This design was run with modified .lib files in place of the original ASAP7 PDK's. Gate delays, capacitances and power were changed (see the excerpt below), so these are not the results of the original ASAP7. The PDK's .lef, .gds and wire RC files are unchanged.

===== config.mk =====
export PLATFORM = asap7
export DESIGN_NAME = rx_controller
export DESIGN_NICKNAME = d
export VERILOG_FILES = /design/src/rtl/uart_pkg.sv /design/src/rtl/rx_controller.sv
export SDC_FILE = /design/constraint.sdc
export NUM_CORES = 1
export LEC_CHECK = 0
export BC_NLDM_LIB_FILES = /design/modified/asap7sc7p5t_AO_RVT_FF_nldm_211120.lib /design/modified/asap7sc7p5t_INVBUF_RVT_FF_nldm_220122.lib /design/modified/asap7sc7p5t_OA_RVT_FF_nldm_211120.lib /design/modified/asap7sc7p5t_SIMPLE_RVT_FF_nldm_211120.lib /design/modified/asap7sc7p5t_SEQ_RVT_FF_nldm_220123.lib
export BUFFER_PORTS_ARGS = -buffer_cell BUFx2_ASAP7_75t_R
export CAP_MARGIN = 20
export CORE_MARGIN = 1
export CORE_UTILIZATION = 42
export CORNER = BC
export DETAILED_ROUTE_END_ITERATION = 8
export GPL_TIMING_DRIVEN = 1
export HOLD_SLACK_MARGIN = 5.0
export PLACE_DENSITY = 0.68
export SLEW_MARGIN = 10
export SYNTH_ARGS = -nofsm -noshare
export SYNTH_HDL_FRONTEND = slang
export SYNTH_SLANG_ARGS = --single-unit

===== constraint.sdc =====
# times in ps, capacitances in fF
create_clock -name clk -period 730 [get_ports clk]
set_input_delay 146 -clock clk [delete_from_list [all_inputs] [get_ports clk]]
set_output_delay 146 -clock clk [all_outputs]
set_load 10 [all_outputs]

===== src/rtl/uart_pkg.sv =====
// Definitions shared across the UART receive path: frame geometry and the
// receive controller's state encoding.
package uart_pkg;

    localparam int OVERSAMPLE = 16;
    localparam int FRAME_BITS = 9;

    typedef enum logic [1:0] {
        ST_IDLE  = 2'd0,
        ST_START = 2'd1,
        ST_DATA  = 2'd2,
        ST_LOAD  = 2'd3
    } rx_state_t;

endpackage


===== src/rtl/rx_controller.sv =====
// UART receive sequencer: finds the start bit, pulses shift_en at each
// mid-bit, then issues a single load pulse once the whole frame is shifted in.
module rx_controller #(
    parameter int OVERSAMPLE = uart_pkg::OVERSAMPLE,
    parameter int FRAME_BITS = uart_pkg::FRAME_BITS,
    parameter int CNT_W      = 4,
    parameter int BIT_W      = 4
) (
    input  logic clk,
    input  logic reset,
    input  logic baud_tick,
    input  logic rx_in,
    output logic shift_en,
    output logic load,
    output logic busy,
    output logic start_err
);
    import uart_pkg::*;

    localparam logic [CNT_W-1:0] HALF_LAST = CNT_W'(OVERSAMPLE / 2 - 1);
    localparam logic [CNT_W-1:0] FULL_LAST = CNT_W'(OVERSAMPLE - 1);
    localparam logic [BIT_W-1:0] BIT_LAST  = BIT_W'(FRAME_BITS - 1);

    rx_state_t        r_state;
    logic [CNT_W-1:0] r_sample_cnt;
    logic [BIT_W-1:0] r_bit_cnt;
    logic             r_shift_en;
    logic             r_load;
    logic             r_busy;
    logic             r_start_err;

    always_ff @(posedge clk) begin
        if (!reset) begin
            r_state      <= ST_IDLE;
            r_sample_cnt <= '0;
            r_bit_cnt    <= '0;
            r_shift_en   <= 1'b0;
            r_load       <= 1'b0;
            r_busy       <= 1'b0;
            r_start_err  <= 1'b0;
        end else begin
            r_shift_en  <= 1'b0;
            r_load      <= 1'b0;
            r_start_err <= 1'b0;
            case (r_state)
                ST_IDLE: begin
                    if (baud_tick && !rx_in) begin
                        r_state      <= ST_START;
                        r_sample_cnt <= '0;
                        r_busy       <= 1'b1;
                    end
                end
                ST_START: begin
                    if (baud_tick) begin
                        if (r_sample_cnt == HALF_LAST) begin
                            // Line back high at mid start bit means it was a glitch.
                            if (rx_in) begin
                                r_start_err <= 1'b1;
                                r_busy      <= 1'b0;
                                r_state     <= ST_IDLE;
                            end else begin
                                r_sample_cnt <= '0;
                                r_bit_cnt    <= '0;
                                r_state      <= ST_DATA;
                            end
                        end else begin
                            r_sample_cnt <= r_sample_cnt + 1'b1;
                        end
                    end
                end
                ST_DATA: begin
                    if (baud_tick) begin
                        if (r_sample_cnt == FULL_LAST) begin
                            r_sample_cnt <= '0;
                            r_shift_en   <= 1'b1;
                            if (r_bit_cnt == BIT_LAST) begin
                                r_state <= ST_LOAD;
                            end else begin
                                r_bit_cnt <= r_bit_cnt + 1'b1;
                            end
                        end else begin
                            r_sample_cnt <= r_sample_cnt + 1'b1;
                        end
                    end
                end
                ST_LOAD: begin
                    // One clk after the last shift, so the shift register has settled.
                    r_load    <= 1'b1;
                    r_busy    <= 1'b0;
                    r_bit_cnt <= '0;
                    r_state   <= ST_IDLE;
                end
                default: begin
                    r_busy  <= 1'b0;
                    r_state <= ST_IDLE;
                end
            endcase
        end
    end

    assign shift_en  = r_shift_en;
    assign load      = r_load;
    assign busy      = r_busy;
    assign start_err = r_start_err;

endmodule


===== asap7_excerpts/config.mk =====
# From asap7/config.mk (excerpt)
# The design's config.mk overrides what is set with ?=.
export DONT_USE_CELLS          = *x1p*_ASAP7* *xp*_ASAP7*
export DONT_USE_CELLS          += SDF* ICG*
export IO_PLACER_H             ?= M4
export IO_PLACER_V             ?= M5
export MIN_ROUTING_LAYER       ?= M2
export MIN_CLK_ROUTING_LAYER   ?= M4
export MAX_ROUTING_LAYER       ?= M7

===== asap7_excerpts/tech.lef =====
# From asap7/lef/asap7_tech_1x_201209.lef (excerpt)
LAYER M2
  TYPE ROUTING ;
  DIRECTION HORIZONTAL ;
  WIDTH 0.018 ;
  PITCH 0.045 0.036 ;
END M2
LAYER M3
  TYPE ROUTING ;
  DIRECTION VERTICAL ;
  PITCH 0.036 ;
  WIDTH 0.018 ;
END M3
LAYER M4
  TYPE ROUTING ;
  DIRECTION HORIZONTAL ;
  PITCH 0.048 ;
  WIDTH 0.024 ;
END M4
LAYER M5
  TYPE ROUTING ;
  DIRECTION VERTICAL ;
  PITCH 0.048 ;
  WIDTH 0.024 ;
END M5
LAYER M6
  TYPE ROUTING ;
  DIRECTION HORIZONTAL ;
  PITCH 0.064 ;
  WIDTH 0.032 ;
END M6
LAYER M7
  TYPE ROUTING ;
  DIRECTION VERTICAL ;
  PITCH 0.064 ;
  WIDTH 0.032 ;
  TYPE ROUTING ;
  DIRECTION VERTICAL ;
END M7
# From asap7/lef/asap7sc7p5t_28_R_1x_220121a.lef (excerpt)
SITE asap7sc7p5t
  CLASS CORE ;
  SIZE 0.054 BY 0.270 ;
END asap7sc7p5t

===== asap7_excerpts/setRC.tcl =====
# From asap7/setRC.tcl (excerpt)
# kohm/um and fF/um, for estimates until the routed wires are extracted.
set_layer_rc -layer M2 -resistance 4.62311E-02 -capacitance 1.84542E-01
set_layer_rc -layer M3 -resistance 3.63251E-02 -capacitance 1.53955E-01
set_layer_rc -layer M4 -resistance 2.03083E-02 -capacitance 1.89434E-01
set_layer_rc -layer M5 -resistance 1.93005E-02 -capacitance 1.71593E-01
set_layer_rc -layer M6 -resistance 1.18619E-02 -capacitance 1.76146E-01
set_layer_rc -layer M7 -resistance 1.25311E-02 -capacitance 1.47030E-01
set_wire_rc -signal -resistance 3.23151E-02 -capacitance 1.73323E-01
set_wire_rc -clock -resistance 5.13971E-02 -capacitance 1.44549E-01

===== asap7_excerpts/modified/cells.lib =====
/* Modified .lib (not the original ASAP7 values) */
/* An excerpt, not the whole library; the values are the modified ones that the flow read. Cells:
   for some kinds of gate, the type with the most total area after synthesis (run 1). It also covers
   part of the worst setup path after synthesis (run 1). Delay tables are given for some arcs of
   that path, cut to the rows and columns near its slews and loads. The other tables are samples,
   cut to their first index points. Units and nominal conditions, the same in each file, are given
   once. Everything else is left out. */
/* /design/modified/asap7sc7p5t_AO_RVT_FF_nldm_211120.lib (modified) */
library (asap7sc7p5t_AO_RVT_FF_nldm_211120) {
  delay_model : table_lookup;
  capacitive_load_unit (1,ff);
  leakage_power_unit : "1pW";
  time_unit : "1ps";
  voltage_unit : "1V";
  input_threshold_pct_fall : 50;
  input_threshold_pct_rise : 50;
  nom_voltage : 0.77;
  output_threshold_pct_fall : 50;
  output_threshold_pct_rise : 50;
  slew_lower_threshold_pct_fall : 10;
  slew_lower_threshold_pct_rise : 10;
  slew_upper_threshold_pct_fall : 90;
  slew_upper_threshold_pct_rise : 90;
  lu_table_template (delay_template_7x7_x1) {
    variable_1 : input_net_transition;
    variable_2 : total_output_net_capacitance;
  }
  cell (AO32x1_ASAP7_75t_R) {
    area : 0.11664;
    leakage_power () {
      value : 120.763;
    }
    pin (Y) {
      direction : output;
      function : "(A1 * A2 * A3) + (B1 * B2)";
      max_capacitance : 46.08;
    }
    pin (A1) {
      direction : input;
      capacitance : 0.66156;
    }
    pin (A2) {
      direction : input;
      capacitance : 0.558987;
    }
    pin (A3) {
      direction : input;
      capacitance : 0.615763;
    }
    pin (B1) {
      direction : input;
      capacitance : 0.578232;
    }
    pin (B2) {
      direction : input;
      capacitance : 0.527276;
    }
  }
  cell (AOI21x1_ASAP7_75t_R) {
    area : 0.11664;
    pin (Y) {
      direction : output;
      function : "(!A1 * !B) + (!A2 * !B)";
      max_capacitance : 23.04;
      timing () {
        related_pin : "A2";
        timing_sense : negative_unate;
        timing_type : combinational;
        cell_rise (delay_template_7x7_x1) {
          index_1 ("10, 20");
          index_2 ("0.36, 0.72");
          values ( \
            "9.16335, 10.355", \
            "11.086, 12.4897" \
          );
        }
      }
    }
    pin (A1) {
      direction : input;
      capacitance : 1.47535;
    }
    pin (A2) {
      direction : input;
      capacitance : 1.29683;
    }
    pin (B) {
      direction : input;
      capacitance : 1.47753;
    }
  }
}
/* /design/modified/asap7sc7p5t_INVBUF_RVT_FF_nldm_220122.lib (modified) */
library (asap7sc7p5t_INVBUF_RVT_FF_nldm_211120) {
  lu_table_template (delay_template_7x7_x1) {
    variable_1 : input_net_transition;
    variable_2 : total_output_net_capacitance;
  }
  cell (BUFx4f_ASAP7_75t_R) {
    area : 0.11664;
    pin (Y) {
      direction : output;
      function : "A";
      max_capacitance : 184.32;
      timing () {
        related_pin : "A";
        timing_sense : positive_unate;
        timing_type : combinational;
        cell_rise (delay_template_7x7_x1) {
          index_1 ("5, 10");
          index_2 ("5.76, 11.52, 23.04");
          values ( \
            "25.6818, 32.8297, 46.5152", \
            "28.2993, 35.4996, 49.1771" \
          );
        }
      }
    }
    pin (A) {
      direction : input;
      capacitance : 0.926457;
    }
  }
  cell (BUFx6f_ASAP7_75t_R) {
    area : 0.1458;
    leakage_power () {
      value : 344.428;
    }
    pin (Y) {
      direction : output;
      function : "A";
      max_capacitance : 184.32;
    }
    pin (A) {
      direction : input;
      capacitance : 1.13319;
    }
  }
  cell (INVx1_ASAP7_75t_R) {
    area : 0.04374;
    leakage_power () {
      value : 51.5336;
    }
    pin (Y) {
      direction : output;
      function : "!A";
      max_capacitance : 46.08;
    }
    pin (A) {
      direction : input;
      capacitance : 0.827296;
    }
  }
  cell (INVx2_ASAP7_75t_R) {
    area : 0.05832;
    pin (Y) {
      direction : output;
      function : "!A";
      max_capacitance : 92.16;
      timing () {
        related_pin : "A";
        timing_sense : negative_unate;
        timing_type : combinational;
        cell_fall (delay_template_7x7_x1) {
          index_1 ("20, 40");
          index_2 ("2.88, 5.76");
          values ( \
            "18.4114, 26.4624", \
            "23.614, 34.3639" \
          );
        }
      }
    }
    pin (A) {
      direction : input;
      capacitance : 1.59774;
    }
  }
}
/* /design/modified/asap7sc7p5t_OA_RVT_FF_nldm_211120.lib (modified) */
library (asap7sc7p5t_OA_RVT_FF_nldm_211120) {
  lu_table_template (delay_template_7x7_x1) {
    variable_1 : input_net_transition;
    variable_2 : total_output_net_capacitance;
  }
  power_lut_template (power_template_7x7_x1) {
    variable_1 : input_transition_time;
    variable_2 : total_output_net_capacitance;
  }
  cell (OA21x2_ASAP7_75t_R) {
    area : 0.10206;
    leakage_power () {
      value : 131.416;
    }
    pin (Y) {
      direction : output;
      function : "(A1 * B) + (A2 * B)";
      max_capacitance : 92.16;
      timing () {
        related_pin : "A1";
        timing_sense : positive_unate;
        timing_type : combinational;
        cell_rise (delay_template_7x7_x1) {
          index_1 ("5, 10");
          index_2 ("1.44, 2.88");
          values ( \
            "18.4627, 21.45", \
            "20.1879, 23.1758" \
          );
        }
      }
      internal_power () {
        related_pin : "B";
        when : "(!A1 * A2)";
        rise_power (power_template_7x7_x1) {
          index_1 ("5, 10, 20");
          index_2 ("1.44, 2.88, 5.76");
          values ( \
            "0.336072, 0.351625, 0.368956", \
            "0.32694, 0.34146, 0.359713", \
            "0.319578, 0.329969, 0.33637" \
          );
        }
      }
    }
    pin (A1) {
      direction : input;
      capacitance : 0.60599;
    }
    pin (A2) {
      direction : input;
      capacitance : 0.63552;
    }
    pin (B) {
      direction : input;
      capacitance : 0.623595;
    }
  }
}
/* /design/modified/asap7sc7p5t_SIMPLE_RVT_FF_nldm_211120.lib (modified) */
library (asap7sc7p5t_SIMPLE_RVT_FF_nldm_250407) {
  lu_table_template (delay_template_7x7) {
    variable_1 : input_net_transition;
    variable_2 : total_output_net_capacitance;
  }
  power_lut_template (power_template_7x7) {
    variable_1 : input_transition_time;
    variable_2 : total_output_net_capacitance;
  }
  cell (AND2x2_ASAP7_75t_R) {
    area : 0.08748;
    cell_leakage_power : 126.118;
    leakage_power () {
      value : 126.118;
    }
    pin (Y) {
      direction : output;
      function : "(A * B)";
      max_capacitance : 92.16;
      timing () {
        related_pin : "A";
        timing_sense : positive_unate;
        timing_type : combinational;
        cell_rise (delay_template_7x7) {
          index_1 ("5, 10");
          index_2 ("1.44, 2.88");
          values ( \
            "17.5918, 20.604", \
            "18.766, 21.7753" \
          );
        }
      }
      internal_power () {
        related_pin : "B";
        rise_power (power_template_7x7) {
          index_1 ("5, 10, 20");
          index_2 ("1.44, 2.88, 5.76");
          values ( \
            "0.820013, 0.847396, 0.873753", \
            "0.807614, 0.831549, 0.860573", \
            "0.792009, 0.806814, 0.837902" \
          );
        }
      }
    }
    pin (A) {
      direction : input;
      capacitance : 0.565527;
    }
    pin (B) {
      direction : input;
      capacitance : 0.577011;
    }
  }
  cell (NAND2x1_ASAP7_75t_R) {
    area : 0.08748;
    cell_leakage_power : 70.8321;
    leakage_power () {
      value : 70.8321;
    }
    pin (Y) {
      direction : output;
      function : "(!A) + (!B)";
      max_capacitance : 46.08;
      timing () {
        related_pin : "A";
        timing_sense : negative_unate;
        timing_type : combinational;
        cell_rise (delay_template_7x7) {
          index_1 ("5, 10, 20");
          index_2 ("0.72, 1.44");
          values ( \
            "8.76308, 11.0256", \
            "10.6152, 12.8913", \
            "13.8926, 16.6007" \
          );
        }
      }
    }
    pin (A) {
      direction : input;
      capacitance : 1.06819;
    }
    pin (B) {
      direction : input;
      capacitance : 1.06974;
    }
  }
  cell (NOR2x1_ASAP7_75t_R) {
    area : 0.08748;
    cell_leakage_power : 63.3046;
    leakage_power () {
      value : 63.3046;
    }
    pin (Y) {
      direction : output;
      function : "(!A * !B)";
      max_capacitance : 46.08;
      timing () {
        related_pin : "A";
        timing_sense : negative_unate;
        timing_type : combinational;
        cell_rise (delay_template_7x7) {
          index_1 ("5, 10");
          index_2 ("0.72, 1.44");
          values ( \
            "7.41358, 9.47765", \
            "8.74522, 10.8752" \
          );
        }
      }
    }
    pin (A) {
      direction : input;
      capacitance : 1.06765;
    }
    pin (B) {
      direction : input;
      capacitance : 1.08211;
    }
  }
  cell (OR3x1_ASAP7_75t_R) {
    area : 0.08748;
    cell_leakage_power : 92.4645;
    leakage_power () {
      value : 92.4645;
    }
    pin (Y) {
      direction : output;
      function : "(A) + (B) + (C)";
      max_capacitance : 46.08;
      timing () {
        related_pin : "C";
        timing_sense : positive_unate;
        timing_type : combinational;
        cell_fall (delay_template_7x7) {
          index_1 ("10, 20, 40, 80");
          index_2 ("0.72, 1.44");
          values ( \
            "25.7906, 28.9982", \
            "27.919, 31.1119", \
            "31.1079, 34.4061", \
            "36.086, 39.5191" \
          );
        }
      }
    }
    pin (A) {
      direction : input;
      capacitance : 0.738675;
    }
    pin (B) {
      direction : input;
      capacitance : 0.692901;
    }
    pin (C) {
      direction : input;
      capacitance : 0.730283;
    }
  }
  cell (OR4x1_ASAP7_75t_R) {
    area : 0.10206;
    pin (Y) {
      direction : output;
      function : "(A) + (B) + (C) + (D)";
      max_capacitance : 46.08;
      timing () {
        related_pin : "A";
        timing_sense : positive_unate;
        timing_type : combinational;
        cell_fall (delay_template_7x7) {
          index_1 ("10, 20, 40, 80");
          index_2 ("2.88, 5.76");
          values ( \
            "37.9082, 47.8073", \
            "41.2656, 51.1728", \
            "47.5941, 57.6131", \
            "56.7016, 66.8611" \
          );
        }
      }
    }
    pin (A) {
      direction : input;
      capacitance : 0.742331;
    }
    pin (B) {
      direction : input;
      capacitance : 0.693419;
    }
    pin (C) {
      direction : input;
      capacitance : 0.691937;
    }
    pin (D) {
      direction : input;
      capacitance : 0.712401;
    }
  }
  cell (XNOR2x1_ASAP7_75t_R) {
    area : 0.17496;
    cell_leakage_power : 252.167;
    leakage_power () {
      value : 252.167;
    }
    pin (Y) {
      direction : output;
      function : "(A * B) + (!A * !B)";
      max_capacitance : 46.08;
      timing () {
        related_pin : "A";
        timing_sense : non_unate;
        timing_type : combinational;
        cell_rise (delay_template_7x7) {
          index_1 ("5, 10, 20");
          index_2 ("0.72, 1.44");
          values ( \
            "9.11848, 11.555", \
            "11.0473, 13.4379", \
            "14.0928, 17.0564" \
          );
        }
      }
    }
    pin (A) {
      direction : input;
      capacitance : 1.74847;
    }
    pin (B) {
      direction : input;
      capacitance : 1.76721;
    }
  }
}
/* /design/modified/asap7sc7p5t_SEQ_RVT_FF_nldm_220123.lib (modified) */
library (asap7sc7p5t_SEQ_RVT_FF_nldm_220123) {
  lu_table_template (delay_template_7x7) {
    variable_1 : input_net_transition;
    variable_2 : total_output_net_capacitance;
  }
  power_lut_template (passive_power_template_7x1) {
    variable_1 : input_transition_time;
  }
  cell (DFFHQNx1_ASAP7_75t_R) {
    area : 0.2916;
    leakage_power () {
      value : 129.6;
    }
    pin (QN) {
      direction : output;
      function : "IQN";
      max_capacitance : 46.08;
      timing () {
        related_pin : "CLK";
        timing_sense : non_unate;
        timing_type : rising_edge;
        cell_rise (delay_template_7x7) {
          index_1 ("5, 10, 20");
          index_2 ("0.72, 1.44, 2.88");
          values ( \
            "66.4972, 73.0598, 83.7898", \
            "69.5958, 76.08, 86.8222", \
            "74.6466, 81.2133, 91.9413" \
          );
        }
      }
    }
    pin (CLK) {
      direction : input;
      capacitance : 0.475029;
      internal_power () {
        when : "(!D * !QN)";
        fall_power (passive_power_template_7x1) {
          index_1 ("5, 10");
          values ( \
            "1.28469, 1.27432" \
          );
        }
      }
    }
    pin (D) {
      direction : input;
      capacitance : 0.565429;
    }
    ff (IQN,IQNN) {
      clocked_on : "CLK";
      next_state : "!D";
    }
  }
}

(results with the modified .lib)
======== After elaboration in Yosys (flattened, before gate mapping) ========
Cells that the tools add are included.
cells by class
  add/subtract/negate cells ............... 2
  equal/unequal tests ..................... 16
  muxes and demuxes ....................... 29
  reductions and logical operators ........ 12
operator list
  operator                                       count
  two-way mux 4 bit                              11
  one-hot mux 4 bit (3 select lines)             2
  != test 2 bit, second input constant           9
  two-way mux 2 bit                              7
  AND reduction 5 bit                            2
  nonzero test 3 bit                             3
  adder 4 x 1 -> 4 bit, second input constant    2
  == test 4 bit, second input constant           2
  one-hot mux 2 bit (4 select lines)             1
  two-way mux 1 bit                              7
  AND reduction 7 bit                            1
  AND reduction 6 bit                            1
  == test 2 bit, second input constant           2
  == test 4 x 3 -> 1 bit, second input constant  1
  AND reduction 4 bit                            1
  != test 3 bit, second input constant           1
  one-hot mux 1 bit (3 select lines)             1
  AND reduction 3 bit                            1
  == test 2 x 1 -> 1 bit, second input constant  1
  logical NOT 2 bit                              1
  logical AND 1 bit                              1
  logical NOT 1 bit                              1
word-level totals
  bits in registers ....................... 14
  output and inout bits ................... 4
  word-level logic and storage cells ...... 66

======== Logic depth before layout (Yosys ltp) ========
Gate-level depths: netlist (run 1).
  depth after elaboration ................. 5
  gate-level depth with buffers ........... 6

======== Least setup slack after synthesis (run 1) ========
No wires, ideal clock.
  kind .................................... input port to flip-flop
  from .................................... in baud_tick
  to ...................................... reg r_sample_cnt[2]
  arrival ................................. 289.9 ps
  required time ........................... 704.1 ps
  slack ................................... 414.2 ps
  cell stages on the path ................. 5
  path buffers ............................ 1
  cell sequence ........................... BUFx4f > INVx2 > OR4x1 > OR3x1 > AOI21x1
between the ends
  longest elaborated chain between the ends .. 3
  elaborated cells between the ends (all ways) .. 5
  classes of those cells .................. eq/ne: 3; reduce/logical: 2
RTL lines
  what                             line                 source
  start, declared                  rx_controller.sv:11  input logic baud_tick,
  logical AND 1 bit                rx_controller.sv:47  if (baud_tick && !rx_in) begin
  != test 2 bit (no line)          --
  AND reduction 5 bit (no line) *  --
  end signal, assigned             rx_controller.sv:67  r_sample_cnt <= r_sample_cnt + 1'b1;
  end signal, assigned             rx_controller.sv:82  r_sample_cnt <= r_sample_cnt + 1'b1;
  end, declared                    rx_controller.sv:25  logic [CNT_W-1:0] r_sample_cnt;
Mark *: on every way between the ends. The rest lies on a longest branch, timed or not.
A chain may end at the register's enable or synchronous reset.

======== Final worst setup path (run 1) ========
  from .................................... reg r_busy (netlist: busy)
  to ...................................... out busy
RTL lines
  what                    line                 source
  start, declared         rx_controller.sv:29  logic r_busy;
  start signal, assigned  rx_controller.sv:39  r_busy <= 1'b0;
  start signal, assigned  rx_controller.sv:50  r_busy <= 1'b1;
  start signal, assigned  rx_controller.sv:59  r_busy <= 1'b0;
  end, declared           rx_controller.sv:15  output logic busy,
No word-level cell between the ends.

======== Use of the excerpt's cells after synthesis (run 1) ========
instances and area
  library cell                   count  area (sq um)
  DFFHQNx1                       14     4.082
  OA21x2                         6      0.612
  AND2x2                         6      0.525
  INVx1                          12     0.525
  AO32x1                         4      0.467
  BUFx6f                         3      0.437
  OR3x1                          5      0.437
  AOI21x1                        3      0.350
  NAND2x1                        4      0.350
  OR4x1                          2      0.204
  INVx2                          3      0.175
  NOR2x1                         2      0.175
  XNOR2x1                        1      0.175
  BUFx4f                         1      0.117
  types not in the excerpt (17)  37     4.184
  total                          103    12.816

======== Cell delays on the worst setup path before layout (run 1) ========
No wires, ideal clock.
start of the path
  kind .................................... input port to flip-flop
  input arrival ........................... 146.0 ps
arc by arc
  library cell  arc      edges         input transition (ps)  fanout  output load (fF)  cell delay (ps)
  BUFx4f        A -> Y   rise -> rise  0.0                    9       6.78              24.3
  INVx2         A -> Y   rise -> fall  23.1                   5       4.98              25.4
  OR4x1         A -> Y   fall -> fall  31.9                   5       4.38              50.2
  OR3x1         C -> Y   fall -> fall  35.1                   1       1.30              32.9
  AOI21x1       A2 -> Y  fall -> rise  15.7                   1       0.57              11.0
at the end point
  arrival ................................. 289.9 ps
  required time ........................... 704.1 ps
  slack ................................... 414.2 ps

(results with the modified .lib)
==> reports/metrics.yaml, run 1 <==
outcome: "finished, final reports clean"
drtIter0Drc: 27
route.m3.wl_um: 90
power_leakage_nw: 9.86
top_layer_used: "M5"
synth_area_leaders: "DFFHQNx1 (32%), OA21x2 (4.8%), AND2x2 (4.1%), AND3x1 (4.1%), INVx1 (4.1%)"
clkPwrFrac: 0.187
pre_cts_ws_ps: 377
finalSetupViolCount: 0
insertion_delay_ps: 56
syn_avg_cell_area_um2: 0.124
cts.sinks: 14
dp.cells: 143
period_needed_ps: 363
crit_type: "reg -> out"
worst_r2r_endpoint: "r_sample_cnt[2]$_SDFFE_PN0P_"
yosysWarnings: 1
fin_ws_ps: 367
cts_tree: "built"
cap_violations: 0
grt_usage: 0.0443
hold_ws_ps: 69.4
seqPwrFrac: 0.508
hold_class: "reg -> reg"
rsz0062_at_grt: "false"
postCtsHoldBufs: 0
p_total_uw: 119
overflow: 0
dpl.hpwl_um: 150
ioPinCount: 8
grt_max_degree: 19
clk_pin_slew_ps: 32
synthArstFlopShare: 0
routed_wl_um: 192
cp-start-kind: "flip-flop"
combPwrFrac: 0.306
max_freq_mhz: 2750
syn_to_final_growth_pct: 8.08
drv_slew: 0
synth_top_cell_by_area: "DFFHQNx1"
dpl_cell_area_um2: 13.5
grt_pass1_vias: 779
tightest_slew_ps: 195
syn_inst: 103
routed_via_density: 5.91
worstPathRequired_ps: 584
antenna_cells: 0
ff2ff_path_depth: 5
critical_path.endpoint_type: "output pin"
root_buffer: "BUFx2"
final_util: 0.470
p_per_area_mw_per_mm2: 8610
regToRegStartpoint: "r_state[0]$_SDFFE_PN0P_"
synth_ff_type: "DFFHQNx1"
synth-seq-cells: 14
internal-power_uw: 89.0
coreArea_um2: 29.5
place.gp.congestion: 0.458
min_to: "busy$_SDFFE_PN0P_"
dieArea_um2: 56.6
min_from: "busy$_SDFFE_PN0P_"
initial_utilization: 0.435
drc: 0
fin_nets: 112
num_rows: 20
syn_area_um2: 12.8
drive_gt1_frac: 0.290
numCtsBuffers: 3
ir_worst_vdd_mv: 3.74
die_w_um: 7.52
synth_top_area_frac: 0.319
final_area_um2: 13.9
wl_m2_um: 84
clock_skew_ps: 3.02
yosysSeqAreaShare: 0.319
wl_m4_um: 13
firstDrtPassIters: 2
vias: 869
fin_setup_tns_ps: 0
cts-resized-gates: 0
final_cells: 147
wl_per_cell_um: 1.31
p_sw_uw: 30.3
finalCritPeriodShare: 0.497
arrival_ps: 217
synth_most_common_cell: "DFFHQNx1"
die_height_um: 7.52
grt_first_pass_wirelength_um: 331
drtAntennaViolNets: 0
hold_violations: 0
cts_buffer_depth: 2
portBuffers: 7
max-slew-margin-rel: 0.391
synth.distinct_cells: 31
worst-path-max-fanout: 2
switching_share: 0.254
htree_num_levels: 1
synth_common_cells: "DFFHQNx1 (14), INVx1 (12), AND2x2 (6), AND3x1 (6), OA21x2 (6)"
postCtsSetupRepairBufs: 0
synth_nets: 107
hold_depth: 1
r2r_slack_ps: 375
cell type report:
class / count / area [µm²]
Multi-Input combinational cell: 66 / 6.94
Clock buffer: 4 / 0.335
Timing Repair Buffer: 7 / 0.510
Inverter: 16 / 0.816
Tap cell: 40 / 1.17
Sequential cell: 14 / 4.08
Fill cell: 146 / 15.6
how the worst max path moves through the flow:
| stage | from | endpoint | slack [ps] | depth (start not counted) |
|---|---|---|---|---|
| 6_report | busy$_SDFFE_PN0P_ | busy | 367 | 2 |
| 5_1_grt | busy$_SDFFE_PN0P_ | busy | 356 | 2 |
| 4_1_cts | busy$_SDFFE_PN0P_ | busy | 366 | 2 |
| 3_5_place_dp | r_state[0]$_SDFFE_PN0P_ | r_sample_cnt[1]$_SDFFE_PN0P_ | 377 | 5 |
| 3_3_place_gp | r_state[0]$_SDFFE_PN0P_ | r_sample_cnt[1]$_SDFFE_PN0P_ | 380 | 5 |
| 2_1_floorplan | baud_tick | r_sample_cnt[2]$_SDFFE_PN0P_ | 414 | 5 |
power groups by stage:
| stage | Clock (mW) | Combinational, mW | Sequential, mW |
|---|---|---|---|
| global route | 0.0236 | 0.0378 | 0.0608 |
| floorplan | 0 | 0.0415 | 0.0587 |
| detailed placement | 0 | 0.0364 | 0.0626 |
| global placement | 0 | 0.0362 | 0.0625 |
| CTS | 0.0226 | 0.0365 | 0.0605 |
| finish | 0.0223 | 0.0365 | 0.0606 |
metal layers:
metal  track usage  vias to the layer above
M2           0.103                      445
M4          0.0187                        8
M3          0.0847                       49
M1               -                      367
M7               0                        -
M5          0.0103                        0
M6               0                        0
flip-flops by register name (all words and copies together) (netlist names):
name and cells:
busy 1, r_bit_cnt 4, start_err 1, load 1, shift_en 1, r_state 2, r_sample_cnt 4
placed cells by master (no fill, tap or decap):
cell type | netlist | layout
AO32x1 | 4 | 4
NAND2x1 | 4 | 4
OR3x2 | 1 | 1
OAI22x1 | 1 | 1
AND2x2 | 6 | 6
OAI21x1 | 4 | 4
XOR2x1 | 1 | 1
NAND3x1 | 1 | 1
AOI21x1 | 3 | 3
DFFHQNx1 | 14 | 14
AND5x1 | 3 | 3
BUFx4f | 1 | 1
XNOR2x1 | 1 | 1
AO21x1 | 5 | 5
AOI22x1 | 2 | 2
INVx6 | 1 | 1
BUFx2 | 1 | 10
NOR2x1 | 2 | 2
NOR3x1 | 1 | 1
AND4x1 | 5 | 5
OR4x1 | 2 | 2
OR4x2 | 1 | 1
AND3x2 | 2 | 2
OR3x1 | 5 | 5
AND3x1 | 6 | 6
INVx1 | 12 | 12
INVx2 | 3 | 3
OA21x2 | 6 | 6
worst max-delay path, stage by stage, from the launching register on:
cell	delay (ps)
DFFHQNx1	88
INVx1	20
BUFx2	52
kinds of logic (layout without fill, tap and decap cells):
kind of cell    after synthesis  in the layout  share of synthesized area
compound gates               25             25                      0.216
xor+xnor                      2              2                     0.0273
buf+inv                      23             27                      0.140
flops                        14             14                      0.319
simple gates                 39             39                      0.298
Note: power is estimated with default switching activity, not from simulation.
==> run 2: changes to the inputs <==
--- a/config.mk
+++ b/config.mk
@@ -5,6 +5,7 @@
 export SDC_FILE = /design/constraint.sdc
 export NUM_CORES = 1
 export LEC_CHECK = 0
+export ABC_AREA = 1
 export BC_NLDM_LIB_FILES = /design/modified/asap7sc7p5t_AO_RVT_FF_nldm_211120.lib /design/modified/asap7sc7p5t_INVBUF_RVT_FF_nldm_220122.lib /design/modified/asap7sc7p5t_OA_RVT_FF_nldm_211120.lib /design/modified/asap7sc7p5t_SIMPLE_RVT_FF_nldm_211120.lib /design/modified/asap7sc7p5t_SEQ_RVT_FF_nldm_220123.lib
 export BUFFER_PORTS_ARGS = -buffer_cell BUFx2_ASAP7_75t_R
 export CAP_MARGIN = 20
==> constraint.sdc (replaced) <==
# times in ps, capacitances in fF
create_clock -name clk -period 340 [get_ports clk]
set_input_delay 68 -clock clk [delete_from_list [all_inputs] [get_ports clk]]
set_output_delay 68 -clock clk [all_outputs]
set_load 10 [all_outputs]
(results with the modified .lib)
==> reports/metrics.yaml, run 2 <==
synth_area_leaders: "DFFHQNx1 (26%), NAND2x1 (10%), OAI21x1 (10%), NOR2x2 (10%), NOR2x1 (8.2%)"
cap_violations: 0  # unchanged
insertion_delay_ps: 55  # about the same
clock_skew_ps: 3.76  # +0.737 ps
drc: 0  # unchanged
num_rows: 22  # +10%
max_freq_mhz: 3400
cp-start-kind: "flip-flop"
final_area_um2: 17.5  # +27%
antenna_cells: 0  # unchanged
rsz0062_at_grt: "false"
switching_share: 0.330  # +0.0764
dpl_cell_area_um2: 17.2  # +27%
fin_setup_tns_ps: 0  # unchanged
hold_violations: 0  # unchanged
vias: 961  # +11%
initial_utilization: 0.441  # +0.00573
finalSetupViolCount: 0  # unchanged
syn_to_final_growth_pct: 9.67
power_leakage_nw: 12.2  # +24%
coreArea_um2: 36.2  # +23%
critical_path.endpoint_type: "flip-flop"
multiInputGateArea_um2: 10.2  # +47%
syn_area_um2: 16.0  # +25%
wl_m2_um: 101  # +20%
final_util: 0.484  # +0.0132
syn_inst: 125  # +21%
ioPinCount: 8  # unchanged
fill_cells: 191  # +31%
arrival_ps: 330  # +113 ps
seqPwrFrac: 0.426  # -0.082
largest_registers: "r_bit_cnt (4), r_sample_cnt (4), r_state (2)"
synth_top_area_frac: 0.255  # -0.0631
final_cell_mix: "NAND2x1 (19), NOR2x1 (15), OAI21x1 (14), DFFHQNx1 (14), INVx1 (12)"
clkPwrFrac: 0.150  # -0.037
place.gp.congestion: 0.458  # about the same
worst-path-max-fanout: 8  # +6
drive_gt1_frac: 0.291  # +0.00133
drtAntennaViolNets: 0  # unchanged
clk_pin_slew_ps: 32  # about the same
root_buffer: "BUFx2"
overflow: 0  # unchanged
synth_nets: 129  # +21%
outcome: "finished, final reports clean"
register_area_um2: 4.08  # unchanged
synth_ff_type: "DFFHQNx1"
tightest_slew_ps: 125  # -69.7 ps
cts-resized-gates: 0  # unchanged
max-slew-margin-rel: 0.609  # +0.218
cts.sinks: 14  # unchanged
wl_per_cell_um: 1.27  # -2.8%
die_w_um: 8.17  # +8.6%
drtIter0Drc: 14  # -48%
p_per_area_mw_per_mm2: 17900  # +110%
crit_type: "reg -> reg"
yosysSeqAreaShare: 0.255  # -0.0631
p_sw_uw: 103  # +240%
dieArea_um2: 66.7  # +18%
synth_most_common_cell: "NAND2x1"
final_common_cell: "NAND2x1"
numCtsBuffers: 3  # unchanged
worstPathRequired_ps: 375  # -209 ps
routed_via_density: 5.40  # -8.7%
synth_top_cell_by_area: "DFFHQNx1"
postCtsSetupRepairBufs: 0  # unchanged
synth-seq-cells: 14  # unchanged
grt_max_degree: 10  # -9
firstDrtPassIters: 2  # unchanged
cts_buffer_depth: 2  # unchanged
die_height_um: 8.17  # +8.6%
fin_nets: 139  # +24%
synth_common_cells: "NAND2x1 (19), NOR2x1 (15), DFFHQNx1 (14), OAI21x1 (14), INVx1 (12)"
wl_m4_um: 14  # +7.7%
route.m3.wl_um: 107  # +19%
synth.distinct_cells: 25  # -19%
finalCritPeriodShare: 0.866
internal-power_uw: 210  # +140%
htree_num_levels: 1  # unchanged
hold_ws_ps: 28.8  # -40.5 ps
grt_usage: 0.0461  # +0.00178
portBuffers: 7  # unchanged
grt_first_pass_wirelength_um: 391  # +18%
cts_tree: "built"
synthArstFlopShare: 0  # unchanged
ir_worst_vdd_mv: 4.88  # +31%
combPwrFrac: 0.424  # +0.118
yosysWarnings: 1  # unchanged
postCtsHoldBufs: 0  # unchanged
syn_avg_cell_area_um2: 0.128  # +2.7%
hold_class: "in -> reg"
dpl.hpwl_um: 194  # +29%
drv_slew: 0  # unchanged
grt_pass1_vias: 932  # +20%
routed_wl_um: 226  # +18%
period_needed_ps: 294
## run 2: changes by cell type after synthesis, moves of 4 or more
cell | before | now
AND4x1 | 5 | 0
AND3x1 | 6 | 2
AND2x2 | 6 | 2
AO32x1 | 4 | 0
NOR2x1 | 2 | 15
NAND2x1 | 4 | 19
OA21x2 | 6 | 1
NOR2x2 | 0 | 11
OR3x1 | 5 | 0
AOI21x1 | 3 | 10
OAI21x1 | 4 | 14
## run 2: logic make-up after synthesis
logic type      after synthesis  share of synthesized area
flops                        14                      0.255
buf+inv                      20                      0.107
xor+xnor                      2                     0.0201
compound gates               29                      0.207
simple gates                 60                      0.411
## run 2: final timing paths
path	start	end	slack [ps]	cells after the start
max	r_state[0]$_SDFFE_PN0P_	r_bit_cnt[2]$_SDFFE_PN0P_	46	8
min	baud_tick	start_err$_SDFF_PN0_	29	2
max reg2reg	r_state[0]$_SDFFE_PN0P_	r_bit_cnt[2]$_SDFFE_PN0P_	46	8
min reg2reg	busy$_SDFFE_PN0P_	busy$_SDFFE_PN0P_	88	3
## run 2: metrics by stage
step	cells	setup slack, ps	total power [mW]
2_1_floorplan	125	71.5	0.270
3_3_place_gp	174	51.8	0.270
3_5_place_dp	174	47.4	0.272
4_1_cts	178	46.0	0.316
5_1_grt	178	37.2	0.321
6_report	178	45.7	0.313
## run 2: area by class of cell
class	count	share of cell area
Multi-Input combinational cell	91	0.582
Sequential cell	14	0.233
Tap cell	44	0.0732
Inverter	16	0.0541
Timing Repair Buffer	9	0.0391
Clock buffer	4	0.0191
## run 2: power by group through the flow
stage	Combinational, mW	Sequential, mW	Clock, mW
2_1_floorplan	0.132	0.138	0
3_3_place_gp	0.133	0.138	0
3_5_place_dp	0.134	0.138	0
4_1_cts	0.134	0.134	0.0481
5_1_grt	0.138	0.134	0.0496
6_report	0.133	0.133	0.0470
## run 2: worst max-delay path, stage by stage, from the launching register on
cell and delay, ps:
DFFHQNx1 76, BUFx3 55, INVx8 23, NAND2x1 15
AOI21x1 28, NOR2x2 20, NAND2x2 26, NAND2x1 13
AOI21x1 12
## run 2: per-layer routing
metal	vias to the layer above	share of wire	GRT usage
M7	-	0	0
M2	519	0.45	0.107
M1	411	-	-
M6	0	0	0
M4	3	0.062	0.0211
M5	0	0.0044	0.00585
M3	28	0.47	0.0897
==> run 3: changes to the inputs <==
--- a/config.mk
+++ b/config.mk
@@ -15,7 +15,7 @@
 export DETAILED_ROUTE_END_ITERATION = 8
 export GPL_TIMING_DRIVEN = 1
 export HOLD_SLACK_MARGIN = 5.0
-export PLACE_DENSITY = 0.68
+export PLACE_DENSITY = 0.7
 export SLEW_MARGIN = 10
 export SYNTH_ARGS = -nofsm -noshare
 export SYNTH_HDL_FRONTEND = slang
==> constraint.sdc (replaced) <==
# times in ps, capacitances in fF
create_clock -name clk -period 260 [get_ports clk]
set_input_delay 78 -clock clk [delete_from_list [all_inputs] [get_ports clk]]
set_output_delay 78 -clock clk [all_outputs]
set_load 10 [all_outputs]
(results with the modified .lib)
==> reports/metrics.yaml, run 3 (synthesized netlist as in run 2, its figures left out) <==
antenna_cells: 0  # unchanged
dp.cells: 193  # +11%
coreArea_um2: 36.2  # unchanged
arrival_ps: 201  # -128 ps
cap_violations: 0  # unchanged
routed_via_density: 5.32  # -1.5%
dieArea_um2: 66.7  # unchanged
fin_nets: 166  # +19%
min_from: "baud_tick"
ir_worst_vdd_mv: 5.63  # +15%
final_cells: 205  # +15%
wl_m4_um: 14  # unchanged
drtAntennaViolNets: 0  # unchanged
grt_first_pass_wirelength_um: 445  # +14%
dpl.hpwl_um: 204  # +5.0%
finalCritPeriodShare: 1.07
root_buffer: "BUFx2"
cts.sinks: 14  # unchanged
critPathLaunch: "busy$_SDFFE_PN0P_"
die_w_um: 8.17  # unchanged
final_common_cell: "BUFx3"
final_cell_mix: "BUFx3 (23), NAND2x1 (16), OAI21x1 (14), DFFHQNx1 (14)"
routed_wl_um: 259  # +15%
grt_max_degree: 10  # unchanged
r2r_slack_ps: -12  # -58 ps
worstPathRequired_ps: 182  # -193 ps
ff2ff_path_depth: 8  # unchanged
hold_ws_ps: 36.8  # +7.93 ps
cts_buffer_depth: 2  # unchanged
crit_path_end: "busy"
period_needed_ps: 279
vias: 1090  # +13%
largest_registers: "r_bit_cnt (4), r_sample_cnt (4), r_state (2)"
critical_path.endpoint_type: "output pin"
fin_ws_ps: -19.1  # -64.8 ps
grt_usage: 0.0515  # +0.00546
hold_class: "in -> reg"
multiInputGateArea_um2: 10.5  # +2.9%
tightest_slew_ps: 138  # +12.5 ps
grtUsagem4: 0.0149  # -0.00619
drc: 0  # unchanged
use_m3: 0.110  # +0.0206
cp-start-kind: "flip-flop"
route.m3.wl_um: 140  # +31%
power_leakage_nw: 17.9  # +47%
p_total_uw: 487  # +56%
wl_m2_um: 97  # -4.0%
outcome: "finished with violations"
finalSetupViolCount: 12  # +12
register_area_um2: 4.08  # unchanged
clock_skew_ps: 4.09  # +0.333 ps
grt_pass1_vias: 1089  # +17%
max-slew-margin-rel: 0.570  # -0.0389
ioPinCount: 8  # unchanged
clk_pin_slew_ps: 34  # +2 ps
drv_slew: 0  # unchanged
regToRegStartpoint: "r_state[1]$_SDFFE_PN0P_"
portBuffers: 7  # unchanged
insertion_delay_ps: 56  # about the same
numCtsBuffers: 3  # unchanged
p_per_area_mw_per_mm2: 23400  # +31%
die_height_um: 8.17  # unchanged
drtIter0Drc: 3  # -11
initial_utilization: 0.441  # unchanged
syn_to_final_growth_pct: 30.4
place.gp.congestion: 0.475  # +3.8%
htree_num_levels: 1  # unchanged
violations: "setup timing"
worst_r2r_endpoint: "r_bit_cnt[3]$_SDFFE_PN0P_"
hold_violations: 0  # unchanged
cts_tree: "built"
overflow: 0  # unchanged
num_rows: 22  # unchanged
grt_use_m2: 0.110  # +0.00252
fill_cells: 186  # -2.6%
max_freq_mhz: 3580
firstDrtPassIters: 2  # unchanged
worst-path-max-fanout: 2  # -6
crit_type: "reg -> out"
drive_gt1_frac: 0.447  # +0.156
rsz0062_at_grt: "true"
busiest_layer: "M3"
final_util: 0.575  # +0.0913
wl_per_cell_um: 1.26  # -0.49%
-- run 3: changes by cell type in the layout (fill, tap and decap cells not counted) --
cell,change
BUFx2,-4
NOR2x2,+2
NOR2x1,-2
NAND2x2,+3
INVx1,-1
BUFx6f,+10
BUFx3,+21
INVx2,+1
NAND2x1,-3
-- run 3: how the worst min path moves through the flow --
stage | end | slack [ps] | cells after the start
after CTS | start_err$_SDFF_PN0_ | 37 | 2
after global routing | start_err$_SDFF_PN0_ | 36 | 2
after floorplan | start_err$_SDFF_PN0_ | 71 | 1
final | start_err$_SDFF_PN0_ | 37 | 2
after detailed placement | busy$_SDFFE_PN0P_ | 85 | 3
after global placement | busy$_SDFFE_PN0P_ | 85 | 3
-- run 3: repair_timing --
action | in CTS | in global routing
pin swaps | 14 | 19
hold buffers | 0 | 0
setup endpoints to repair | 12 | 15
resized for setup | 15 | 5
setup buffers | 4 | 4
-- run 3: metal layers --
metal	up-vias	part of all wire
M1	465	-
M2	587	0.37
M3	31	0.54
M4	7	0.054
M5	0	0.023
M6	0	0
M7	-	0
-- run 3: critical path: stages (launching register included) --
cell	delay, ps
DFFHQNx1	86
INVx2	22
BUFx6f	35
-- run 3: cell type report --
type	instances	area share
repair buffers	36	0.177
clock buffers	4	0.0161
flip-flops and latches	14	0.196
multi-input cells	91	0.503
well taps	44	0.0616
inverters	16	0.0462
-- run 3: where the power goes --
group          switching, mW  internal (mW)  leakage [nW]  total [mW]
Combinational          0.118          0.132          15.6       0.250
Sequential           0.00651          0.167          1.98       0.174
Clock                 0.0265         0.0368         0.287      0.0632
-- run 3: per-stage QoR --
stage | setup WS [ps] | setup TNS [ps] | area [µm²]
floorplan | -6.74 | -17.3 | 16.0
global placement | -3.49 | -6.18 | 19.0
detailed placement | -5.04 | -11.8 | 19.0
CTS | -18.7 | -88.6 | 20.2
global route | -25.5 | -213 | 20.8
finish | -19.1 | -118 | 20.8
